### src/rtl/clause_status_ctrl_pkg.sv
// Shared types and encodings for the clause status controller.
package clause_status_ctrl_pkg;

  typedef enum logic [2:0] {
    StIdle,
    StEval,
    StImply,
    StSettle,
    StDone,
    StConflict
  } state_e;

  localparam logic [1:0] ST_UNDET = 2'b00;
  localparam logic [1:0] ST_SAT   = 2'b01;
  localparam logic [1:0] ST_UNIT  = 2'b10;
  localparam logic [1:0] ST_CONF  = 2'b11;

  localparam logic [1:0] FLC_NONE = 2'b00;
  localparam logic [1:0] FLC_ONE  = 2'b01;
  localparam logic [1:0] FLC_MANY = 2'b11;

endpackage

### src/rtl/clause_status_ctrl_sat_cnt.sv
// Generic saturating up-counter with synchronous clear.
module clause_status_ctrl_sat_cnt #(
  parameter int unsigned Width = 8
) (
  input  logic             clk,
  input  logic             rst,
  input  logic             clear_i,
  input  logic             inc_i,
  output logic [Width-1:0] count_o
);

  logic [Width-1:0] count_q;

  always_ff @(posedge clk or negedge rst) begin
    if (!rst) begin
      count_q <= '0;
    end else if (clear_i) begin
      count_q <= '0;
    end else if (inc_i && (count_q != '1)) begin
      count_q <= count_q + 1'b1;
    end
  end

  assign count_o = count_q;

endmodule

### src/rtl/clause_status_ctrl.sv
// Per-clause control stage: classifies the clause, drives implication/conflict
// into the literal chain and reports the result with a start/done/ack handshake.
module clause_status_ctrl
  import clause_status_ctrl_pkg::*;
#(
  parameter int unsigned NUM_LITS      = 8,
  parameter int unsigned SETTLE_CYCLES = 2,
  parameter int unsigned CNT_W         = 8
) (
  input  logic                clk,
  input  logic                rst,
  input  logic                start_i,
  input  logic                ack_i,
  input  logic                clear_i,
  input  logic [1:0]          freelitcnt_i,
  input  logic [NUM_LITS-1:0] clausesat_i,
  input  logic [NUM_LITS-1:0] cclause_i,
  output logic                imp_drv_o,
  output logic                cclause_drv_o,
  output logic                busy_o,
  output logic                done_o,
  output logic [1:0]          status_o,
  output logic [CNT_W-1:0]    imp_cnt_o
);

  localparam logic [3:0] SettleLoad = 4'(SETTLE_CYCLES - 1);

  state_e     state_q;
  logic [3:0] settle_cnt_q;

  always_ff @(posedge clk or negedge rst) begin
    if (!rst) begin
      state_q       <= StIdle;
      settle_cnt_q  <= '0;
      imp_drv_o     <= 1'b0;
      cclause_drv_o <= 1'b0;
      done_o        <= 1'b0;
      status_o      <= ST_UNDET;
    end else if (clear_i) begin
      state_q       <= StIdle;
      settle_cnt_q  <= '0;
      imp_drv_o     <= 1'b0;
      cclause_drv_o <= 1'b0;
      done_o        <= 1'b0;
    end else begin
      // Implication drive is a one-cycle pulse covering only the IMPLY state.
      imp_drv_o <= 1'b0;
      case (state_q)
        StIdle: begin
          if (start_i) state_q <= StEval;
        end
        StEval: begin
          if (|clausesat_i) begin
            state_q  <= StDone;
            status_o <= ST_SAT;
            done_o   <= 1'b1;
          end else if (freelitcnt_i == FLC_NONE) begin
            state_q       <= StConflict;
            status_o      <= ST_CONF;
            done_o        <= 1'b1;
            cclause_drv_o <= 1'b1;
          end else if (freelitcnt_i == FLC_ONE) begin
            state_q   <= StImply;
            imp_drv_o <= 1'b1;
          end else begin
            // FLC_MANY and the unused code 2'b10 both mean undetermined.
            state_q  <= StDone;
            status_o <= ST_UNDET;
            done_o   <= 1'b1;
          end
        end
        StImply: begin
          state_q      <= StSettle;
          settle_cnt_q <= SettleLoad;
        end
        StSettle: begin
          if (|cclause_i) begin
            state_q       <= StConflict;
            status_o      <= ST_CONF;
            done_o        <= 1'b1;
            cclause_drv_o <= 1'b1;
          end else if (settle_cnt_q == 4'd0) begin
            state_q  <= StDone;
            status_o <= ST_UNIT;
            done_o   <= 1'b1;
          end else begin
            settle_cnt_q <= settle_cnt_q - 4'd1;
          end
        end
        StDone: begin
          if (ack_i) begin
            state_q <= StIdle;
            done_o  <= 1'b0;
          end
        end
        StConflict: begin
          if (ack_i) begin
            state_q       <= StIdle;
            done_o        <= 1'b0;
            cclause_drv_o <= 1'b0;
          end
        end
        default: state_q <= StIdle;
      endcase
    end
  end

  assign busy_o = (state_q != StIdle);

  clause_status_ctrl_sat_cnt #(
    .Width (CNT_W)
  ) u_imp_cnt (
    .clk     (clk),
    .rst     (rst),
    .clear_i (clear_i),
    .inc_i   (state_q == StImply),
    .count_o (imp_cnt_o)
  );

endmodule

### config.mk
export PLATFORM = asap7
export DESIGN_NAME = clause_status_ctrl
export DESIGN_NICKNAME = d
export VERILOG_FILES = /design/src/rtl/clause_status_ctrl_pkg.sv /design/src/rtl/clause_status_ctrl_sat_cnt.sv /design/src/rtl/clause_status_ctrl.sv
export SDC_FILE = /design/constraint.sdc
export NUM_CORES = 1
export LEC_CHECK = 0
export BUFFER_PORTS_ARGS = -buffer_cell BUFx2_ASAP7_75t_R
export CAP_MARGIN = 20
export CORE_ASPECT_RATIO = 0.5
export CORE_MARGIN = 3
export CORE_UTILIZATION = 48
export CORNER = WC
export CTS_CLUSTER_SIZE = 16
export DETAILED_ROUTE_END_ITERATION = 10
export PLACE_DENSITY_LB_ADDON = 0.15
export SYNTH_ARGS = -nofsm -noshare
export SYNTH_HDL_FRONTEND = slang
export SYNTH_SLANG_ARGS = --single-unit
export TNS_END_PERCENT = 5
### constraint.sdc
# times in ps, capacitances in fF
create_clock -name clk -period 380 [get_ports clk]
set_clock_uncertainty 10 [all_clocks]
set_input_delay 57 -clock clk [delete_from_list [all_inputs] [get_ports clk]]
set_output_delay 57 -clock clk [all_outputs]
set_load 2 [all_outputs]
### After elaboration in Yosys (flattened, before gate mapping)

Index checks and enable logic that the tools add are counted.

| word-level totals | value |
|---|---|
| flip-flop bits (word level) | 20 |
| output and inout port bits | 14 |
| word-level logic and storage cells | 86 |
| input bits | 23 |

| operators by class | value |
|---|---|
| add/sub/neg operators | 2 |
| reductions and logical operators | 18 |
| muxes and demuxes | 39 |
| equal/unequal tests | 19 |
| bitwise operators | 1 |

Operators by type and width:

| operator | count |
|---|---|
| 3-bit two-way mux | 8 |
| 3-bit != test, second input constant | 8 |
| 1-bit two-way mux | 16 |
| 8-bit two-way mux | 2 |
| 8-bit OR reduction | 2 |
| 3-bit case mux with 5 select lines | 1 |
| 4-bit two-way mux | 3 |
| 2-bit two-way mux | 5 |
| 8-bit by 1-bit adder with 8-bit output, second input constant | 1 |
| 4-bit != test, second input constant | 2 |
| 8-bit != test, second input constant | 1 |
| 4-bit case mux with 2 select lines | 1 |
| 4-bit AND reduction | 2 |
| 4-bit nonzero test | 2 |
| 3-bit by 2-bit == test with 1-bit output, second input constant | 2 |
| 3-bit == test, second input constant | 2 |
| 1-bit case mux with 3 select lines | 2 |
| 3-bit AND reduction | 2 |
| 3-bit nonzero test | 2 |
| 5-bit != test, second input constant | 1 |
| 5-bit AND reduction | 1 |
| 4-bit zero test | 1 |
| 2-bit case mux with 2 select lines | 1 |
| 2-bit nonzero test | 2 |
| other kinds (9) | 9 |

### Depth between registers and ports, before layout

Gate-level depths: netlist of the first run.

| depth | value |
|---|---|
| depth in word-level cells | 6 |
| mapped depth | 7 |
| gate-level depth less buffers | 5 |

### By module

A second synthesis of the first run with hierarchy kept.

| unflattened totals | value |
|---|---|
| cells, all modules | 152 |
| area total of the unflattened synthesis | 19.989 um2 |

Modules (own cells, without submodules):

| module | seq. area each (um2) | cells an instance | area each (um2) | instances |
|---|---|---|---|---|
| clause_status_ctrl | 4.549 | 103 | 13.035 | 1 |
| clause_status_ctrl_sat_cnt | 3.033 | 49 | 6.955 | 1 |

### Least setup slack after synthesis of the first run

No wires, ideal clock.

| timing path | value |
|---|---|
| path kind | register to register |
| start | reg u_imp_cnt.count_q[2], in the netlist u_imp_cnt.count_o[2] |
| end | reg u_imp_cnt.count_q[3], in the netlist u_imp_cnt.count_o[3] |
| path buffers | 1 |
| data arrival time | 414.8 ps |
| path slack | -55.3 ps |
| library setup time | 10.6 ps |
| clock period less this slack | 435.3 ps |
| data required time | 359.4 ps |
| stages on the path, launching flop included | 7 |
| cell sequence | DFFASRHQNx1 OR4x1 OR5x1 AND4x2 AO21x1 OA211x2 BUFx6f |

| between the ends | value |
|---|---|
| longest elaborated chain between the ends | 3 |
| elaborated cells on any way between the ends | 6 |
| those cells by class | 1 x add/sub; 1 x eq/ne; 2 x mux; 2 x reduce/logical |

Ends and longest elaborated chain:

| item | RTL line | source |
|---|---|---|
| start: declaration | clause_status_ctrl_sat_cnt.sv:12 | `logic [Width-1:0] count_q;` |
| start signal: assignment | clause_status_ctrl_sat_cnt.sv:20 | `count_q <= count_q + 1'b1;` |
| 8-bit by 1-bit adder with 8-bit output or 8-bit != test (tied branches) | clause_status_ctrl_sat_cnt.sv:20, clause_status_ctrl_sat_cnt.sv:19 |  |
| 8-bit two-way mux or 1-bit logical AND (tied branches) | clause_status_ctrl_sat_cnt.sv:19 | `end else if (inc_i && (count_q != '1)) begin` |
| 8-bit two-way mux or 2-bit nonzero test (tied branches) | - |  |

Parallel ways exist; a longest one is shown, timed or not. The select of a mux whose other input is x is not followed.
A chain may end at the register's enable or synchronous reset.

### Final worst setup path of the first run

| timing path | value |
|---|---|
| start | reg u_imp_cnt.count_q[2], in the netlist u_imp_cnt.count_o[2] |
| end | reg u_imp_cnt.count_q[5], in the netlist u_imp_cnt.count_o[5] |

The elaborated chain is that of the path after synthesis.

==> results.yml, run 1 <==
run_status:
  result_of_the_run: "finished with violations"
  failing_checks: "negative setup slack"
route:
  avgRoutedWirePerCell_um: 1.93
  drt-pass1-iter-count: 4
  m4RoutedLength_um: 62
  highest-signal-layer: "M5"
  wirelength_um: 499
  antenna_violating_nets_left: 0
  drt_first_iter_violations: 34
  dr_total_vias: 1659
  post_route_drc: 0
  wl_m3_um: 217
  drt-m2-wl_um: 171
  routed_via_density: 6.43
grt:
  grt_remaining_overflow: 0
  global_route_wire_length_before_repair_um: 779
  gr-usage-all-layers_pct: 3.89
  grt_start_max_net_pins: 21
  first_global_vias: 1548
finish:
  most_common_cell_after_layout_fill_and_taps_aside: "BUFx2"
  layout_common_cells: "BUFx2 (66), INVx1 (23), DFFASRHQNx1 (20), TIEHIx1 (20)"
  area_growth_syn_to_layout_pct: 33.9
  antenna_cells: 0
  layout_cell_share_with_drive_strength_beyond_1_pct: 44.3
  fin_nets: 252
  n_fill_cell: 198
  finalNonFillerCells: 258
critical_path:
  r2r.worst_path.cells: 5
  r2r-start: "u_imp_cnt.count_o[2]$_DFFE_PN0P_"
  ff2ff_setup_slack_ps: -19
  endpoint_kind: "register"
  rr_endpoint: "u_imp_cnt.count_o[5]$_DFFE_PN0P_"
  critical_path.endpoint: "u_imp_cnt.count_o[5]$_DFFE_PN0P_"
  critical_path_peak_fanout: 5
  critPathLaunch: "u_imp_cnt.count_o[2]$_DFFE_PN0P_"
  timing.critical_path.arrival_ps: 443
  worstSetupStartpointType: "register"
  worst-endpoint-required_ps: 423
  critical_path_class: "register to register"
min_path:
  hold_class: "primary input to asynchronous set/reset pin"
timing:
  rsz0062_at_grt: "yes"
  timing_worst_slew_pin_value_ps: 133
  achievable-frequency_mhz: 2500
  maxSlewViolCount: 0
  setup_viol_count_final: 6
  layout_worst_path_cycle_share_pct: 105
  maxSlewHeadroom_pct: 58.5
  timing.hold.ws_ps: 2.84
  final.min_clock_period_ps: 399
  hold_viol_final: 0
  postLayoutSetupSlackWorst_ps: -19.3
flow_run:
  drv.max_cap_violation_count: 0
place:
  place_hpwl_um: 425
  io_buffers: 36
  finalWeightedCongestion: 0.523
  placedCellCount: 250
logic_synthesis:
  netlist_area_um2: 19.0
  synth-warning-count: 1
  syn_area_per_cell_um2: 0.132
  postSynthCellCount: 144
  synth-seq-area-share_pct: 40.0
  postSynthRegisterBits: 20
  synth.lib_cells_used.distinct: 31
die:
  fp.dieW_um: 14.9
  ioPinCount: 37
  die_area_um2: 156
  die_h_um: 10.4
  start_util_pct: 52.9
  rows: 15
  design.core.area_um2: 35.9
clock_tree:
  h-tree-depth: 1
  cts-root-to-sink-buffers: 2
  cts_num_sinks: 20
  clock_tree_from_tritoncts: "done"
  cts.root.buffer_cell: "BUFx2"
  clock_latency_ps: 71
  clk_pin_slew_ps: 59
  cts-buffers-inserted: 3
pwr:
  power.ir.vdd_worst_mv: 1.47
  cellPowerDensity_nw_per_um2: 4200
  power.leakage_nw: 294
-- what timing repair did --
action                                  4_1_cts  5_1_grt
hold buffers                                  1        0
resized for setup                             4        4
setup buffers                                 2        1
pin swaps                                     4        4
hold endpoints to repair                     20        0
endpoints found under the setup margin       11       16
-- synth_stat cells, drive strengths merged --
library cell	instances	area, um^2
OR4	9	0.919
AND5	2	0.233
INV	25	1.11
NAND3	1	0.160
NOR2	6	0.525
OR3	8	0.700
NOR3	1	0.160
TIEHI	1	0.0437
AOI21	4	0.467
NAND2	8	0.700
AND3	5	0.437
OR5	3	0.365
AO21	9	0.787
OAI21	3	0.350
OR2	1	0.0875
OAI22	1	0.146
DFFASRHQN	20	7.58
AO32	1	0.117
OA21	8	0.816
OA22	2	0.292
OA221	1	0.233
AND2	5	0.437
XNOR2	4	0.642
OA211	2	0.233
AND4	7	0.744
BUF	7	0.685
-- how the worst min path moves through the flow --
stage	from	to	slack, ps	cells after the start
after floorplan	rst	cclause_drv_o$_DFFE_PN0P_	19	0
after global placement	status_o[1]$_DFFE_PN0P_	status_o[1]$_DFFE_PN0P_	75	1
after detailed placement	status_o[1]$_DFFE_PN0P_	status_o[1]$_DFFE_PN0P_	76	1
after CTS	rst	u_imp_cnt.count_o[6]$_DFFE_PN0P_	7	2
after global routing	freelitcnt_i[0]	imp_drv_o$_DFF_PN0_	7	2
final	rst	u_imp_cnt.count_o[6]$_DFFE_PN0P_	3	2
-- routing by layer --
layer	GRT usage [%]	up-vias
M7	0	-
M6	0	0
M5	2.31	0
M4	2.52	30
M3	7.20	119
M2	7.17	862
M1	-	648
-- state kept, by name, summed over array words and instances, names as in the netlist --
| signal | flops |
|---|---|
| u_imp_cnt.count_o | 8 |
| settle_cnt_q | 4 |
| state_q | 3 |
| status_o | 2 |
| cclause_drv_o | 1 |
| done_o | 1 |
| imp_drv_o | 1 |
-- where the power goes --
group	switching, mW	internal (mW)
Clock	0.0160	0.00731
Combinational	0.0216	0.0195
Sequential	0.00335	0.0385
Total	0.0410	0.0653
-- area by class of cell --
type	instances	area (um^2)	share of cell area (%)
well taps	30	0.875	3.44
clock inverters	1	0.0729	0.287
flip-flops and latches	20	7.58	29.9
tie cells	20	0.875	3.44
inverters	25	1.12	4.42
clock buffers	3	0.219	0.861
multi-input cells	91	9.62	37.9
repair buffers	68	5.03	19.8
-- worst max-delay path: stages (launching register included) --
cell and delay, ps:
DFFASRHQNx1 110, OR4x1 64, OR5x1 83, AND5x1 45
XNOR2x2 42, AND2x2 28
-- cells by family after synthesis --
family / Yosys count / share of synthesized area (%)
and+or+nand+nor: 56 / 28.8
buffers and inverters: 32 / 9.45
AOI/OAI and AO/OA: 31 / 18.1
DFF: 20 / 40.0
xor gates and xnor gates: 4 / 3.38
other: 1 / 0.231
-- through the flow --
stage	setup TNS, ps	instance area, um^2	util [%]	power [mW]	worst slack (ps)
6_report	-86.1	25.4	70.8	0.107	-19.3
5_1_grt	-139	25.4	70.8	0.111	-21.7
4_1_cts	-90.6	25.3	70.4	0.107	-20.4
3_5_place_dp	-166	24.7	68.7	0.0838	-25.5
3_3_place_gp	-87.1	24.7	68.7	0.0832	-15.4
2_1_floorplan	-264	19.8	-	0.0688	-42.5
Power figures use the tool's default switching activity.
==> run 2, diff against run 1 <==
--- a/config.mk
+++ b/config.mk
@@ -13,7 +13,7 @@
 export CORNER = WC
 export CTS_CLUSTER_SIZE = 16
 export DETAILED_ROUTE_END_ITERATION = 10
-export PLACE_DENSITY_LB_ADDON = 0.15
+export PLACE_DENSITY = 0.73
 export SYNTH_ARGS = -nofsm -noshare
 export SYNTH_HDL_FRONTEND = slang
 export SYNTH_SLANG_ARGS = --single-unit
==> run 2 against run 1 <==
Effect of this change: die area stayed put; first-iteration DRC count is 15% higher; largest cell class unchanged; utilization down 0.24 points; non-clock buffer count fell by 1; critical endpoint unchanged; sequential share of layout area increased by 0.10 points; the run still ends with negative setup slack unresolved.
==> results.yml, run 2 (synthesis results as in run 1) <==
run_status:
  result_of_the_run: "finished with violations"
  failing_checks: "negative setup slack"
route:
  antenna_violating_nets_left: 0
  drt-m2-wl_um: 171
  wl_m3_um: 196
  wirelength_um: 486
  routed_via_density: 6.49
  post_route_drc: 0
  drt_first_iter_violations: 39
  drt-pass1-iter-count: 4
  avgRoutedWirePerCell_um: 1.89
  dr_total_vias: 1668
  m4RoutedLength_um: 76
timing:
  layout_worst_path_cycle_share_pct: 105
  achievable-frequency_mhz: 2510
  maxSlewViolCount: 0
  postLayoutSetupSlackWorst_ps: -17.9
  maxSlewHeadroom_pct: 55.2
  hold_viol_final: 0
  rsz0062_at_grt: "yes"
  timing_worst_slew_pin_value_ps: 143
  setup_viol_count_final: 5
  final.min_clock_period_ps: 398
flow_run:
  drv.max_cap_violation_count: 0
critical_path:
  critical_path_class: "register to register"
  worstSetupStartpointType: "register"
  timing.critical_path.slowest_cell_delay_ps: 105
  worst-endpoint-required_ps: 424
  cp_cell_sequence: "OR4x1, OR5x1, AND5x1, XNOR2x2, AND2x2"
  endpoint_kind: "register"
  timing.critical_path.arrival_ps: 442
  critical_path_peak_fanout: 5
  worst_path_max_delay_cell: "DFFASRHQNx1"
clock_tree:
  clock_latency_ps: 72
  cts-buffers-inserted: 3
  cts.root.buffer_cell: "BUFx2"
  h-tree-depth: 1
  clock_tree_from_tritoncts: "done"
  cts-root-to-sink-buffers: 2
  clk_pin_slew_ps: 59
  cts_num_sinks: 20
finish:
  layout_common_cells: "BUFx2 (65), INVx1 (24), DFFASRHQNx1 (20), TIEHIx1 (20)"
  fin_nets: 251
  most_common_cell_after_layout_fill_and_taps_aside: "BUFx2"
  area_growth_syn_to_layout_pct: 33.4
  largest_reg_flops: 8
  layout_cell_share_with_drive_strength_beyond_1_pct: 43.6
  sequential_cell_area_um2: 7.58
  multi_input_logic_area_um2: 9.56
  finish.instance_area_um2: 25.3
  n_fill_cell: 215
  postLayoutCoreUtil_pct: 70.6
  finalNonFillerCells: 257
  antenna_cells: 0
die:
  ioPinCount: 37
  die_area_um2: 156
  start_util_pct: 52.9
  rows: 15
  die_h_um: 10.4
  design.core.area_um2: 35.9
  fp.dieW_um: 14.9
grt:
  global_route_wire_length_before_repair_um: 764
  grt_start_max_net_pins: 21
  grt.m4_usage_pct: 2.74
  gr-usage-all-layers_pct: 3.77
  grt_remaining_overflow: 0
  m2_use_gr_pct: 7.60
  grt_util_m3_pct: 6.41
  top_usage_layer: "M2"
  first_global_vias: 1553
place:
  post_dp_cell_area_um2: 24.5
  placedCellCount: 248
  place_hpwl_um: 398
  io_buffers: 36
  detailedPlace.worstSlack_ps: -23.2
  finalWeightedCongestion: 0.525
min_path:
  hold_class: "primary input to asynchronous set/reset pin"
pwr:
  cellPowerDensity_nw_per_um2: 4230
  total_power_uw: 107
  power.leakage_nw: 291
  power.ir.vdd_worst_mv: 1.24
run 2: changes by cell type in the layout (fill, tap and decap cells not counted), sizes merged:
cell / change
BUF: -1
run 2: metrics by stage:
stage | hold slack (ps) | TNS (ps)
after floorplan | 18.8 | -264
after global placement | 75.0 | -114
after detailed placement | 76.1 | -159
after CTS | 6.00 | -75.5
after global routing | 3.85 | -160
final | 6.07 | -74.3
run 2: report_power, final:
| part | switching [mW] | internal [mW] |
|---|---|---|
| registers | 0.00346 | 0.0385 |
| clock network | 0.0164 | 0.00732 |
| logic | 0.0214 | 0.0197 |
| total | 0.0412 | 0.0655 |
run 2: layer usage:
layer  share of wire [%]  up-vias
M3                    40      125
M1                     -      646
M7                     0        -
M6                     0        0
M2                    35      858
M4                    16       37
M5                   8.4        2
run 2: layout make-up:
type,instances,share of cell area [%]
multi-input cells,91,37.8
flip-flops and latches,20,30.0
repair buffers,67,19.8
inverters,25,4.38
well taps,30,3.46
tie cells,20,3.46
clock buffers,3,0.864
clock inverters,1,0.288
run 2: critical path: cells and delay by family, from the launching register on:
kind | cells | cell delay, ps
simple gates | 4 | 222
flops | 1 | 105
xor+xnor | 1 | 42
run 2: worst paths after layout:
| check | startpoint | endpoint | slack, ps | cells past startpoint |
|---|---|---|---|---|
| setup reg to reg | u_imp_cnt.count_o[3]$_DFFE_PN0P_ | u_imp_cnt.count_o[5]$_DFFE_PN0P_ | -18 | 5 |
| setup / recovery | u_imp_cnt.count_o[3]$_DFFE_PN0P_ | u_imp_cnt.count_o[5]$_DFFE_PN0P_ | -18 | 5 |
| max in group asynchronous | rst | settle_cnt_q[3]$_DFFE_PN0P_ | 313 | 2 |
| hold reg to reg | status_o[1]$_DFFE_PN0P_ | status_o[1]$_DFFE_PN0P_ | 74 | 1 |
| hold / removal | rst | u_imp_cnt.count_o[2]$_DFFE_PN0P_ | 6 | 2 |
| min in group clk | freelitcnt_i[0] | imp_drv_o$_DFF_PN0_ | 7 | 2 |
run 2: timing repair:
action                                  CTS  global route
pin swaps                                 6             5
setup buffers                             3             0
hold endpoints to repair                 22             0
gates resized for setup                   1             5
endpoints found under the setup margin    9            18
hold buffers                              2             0
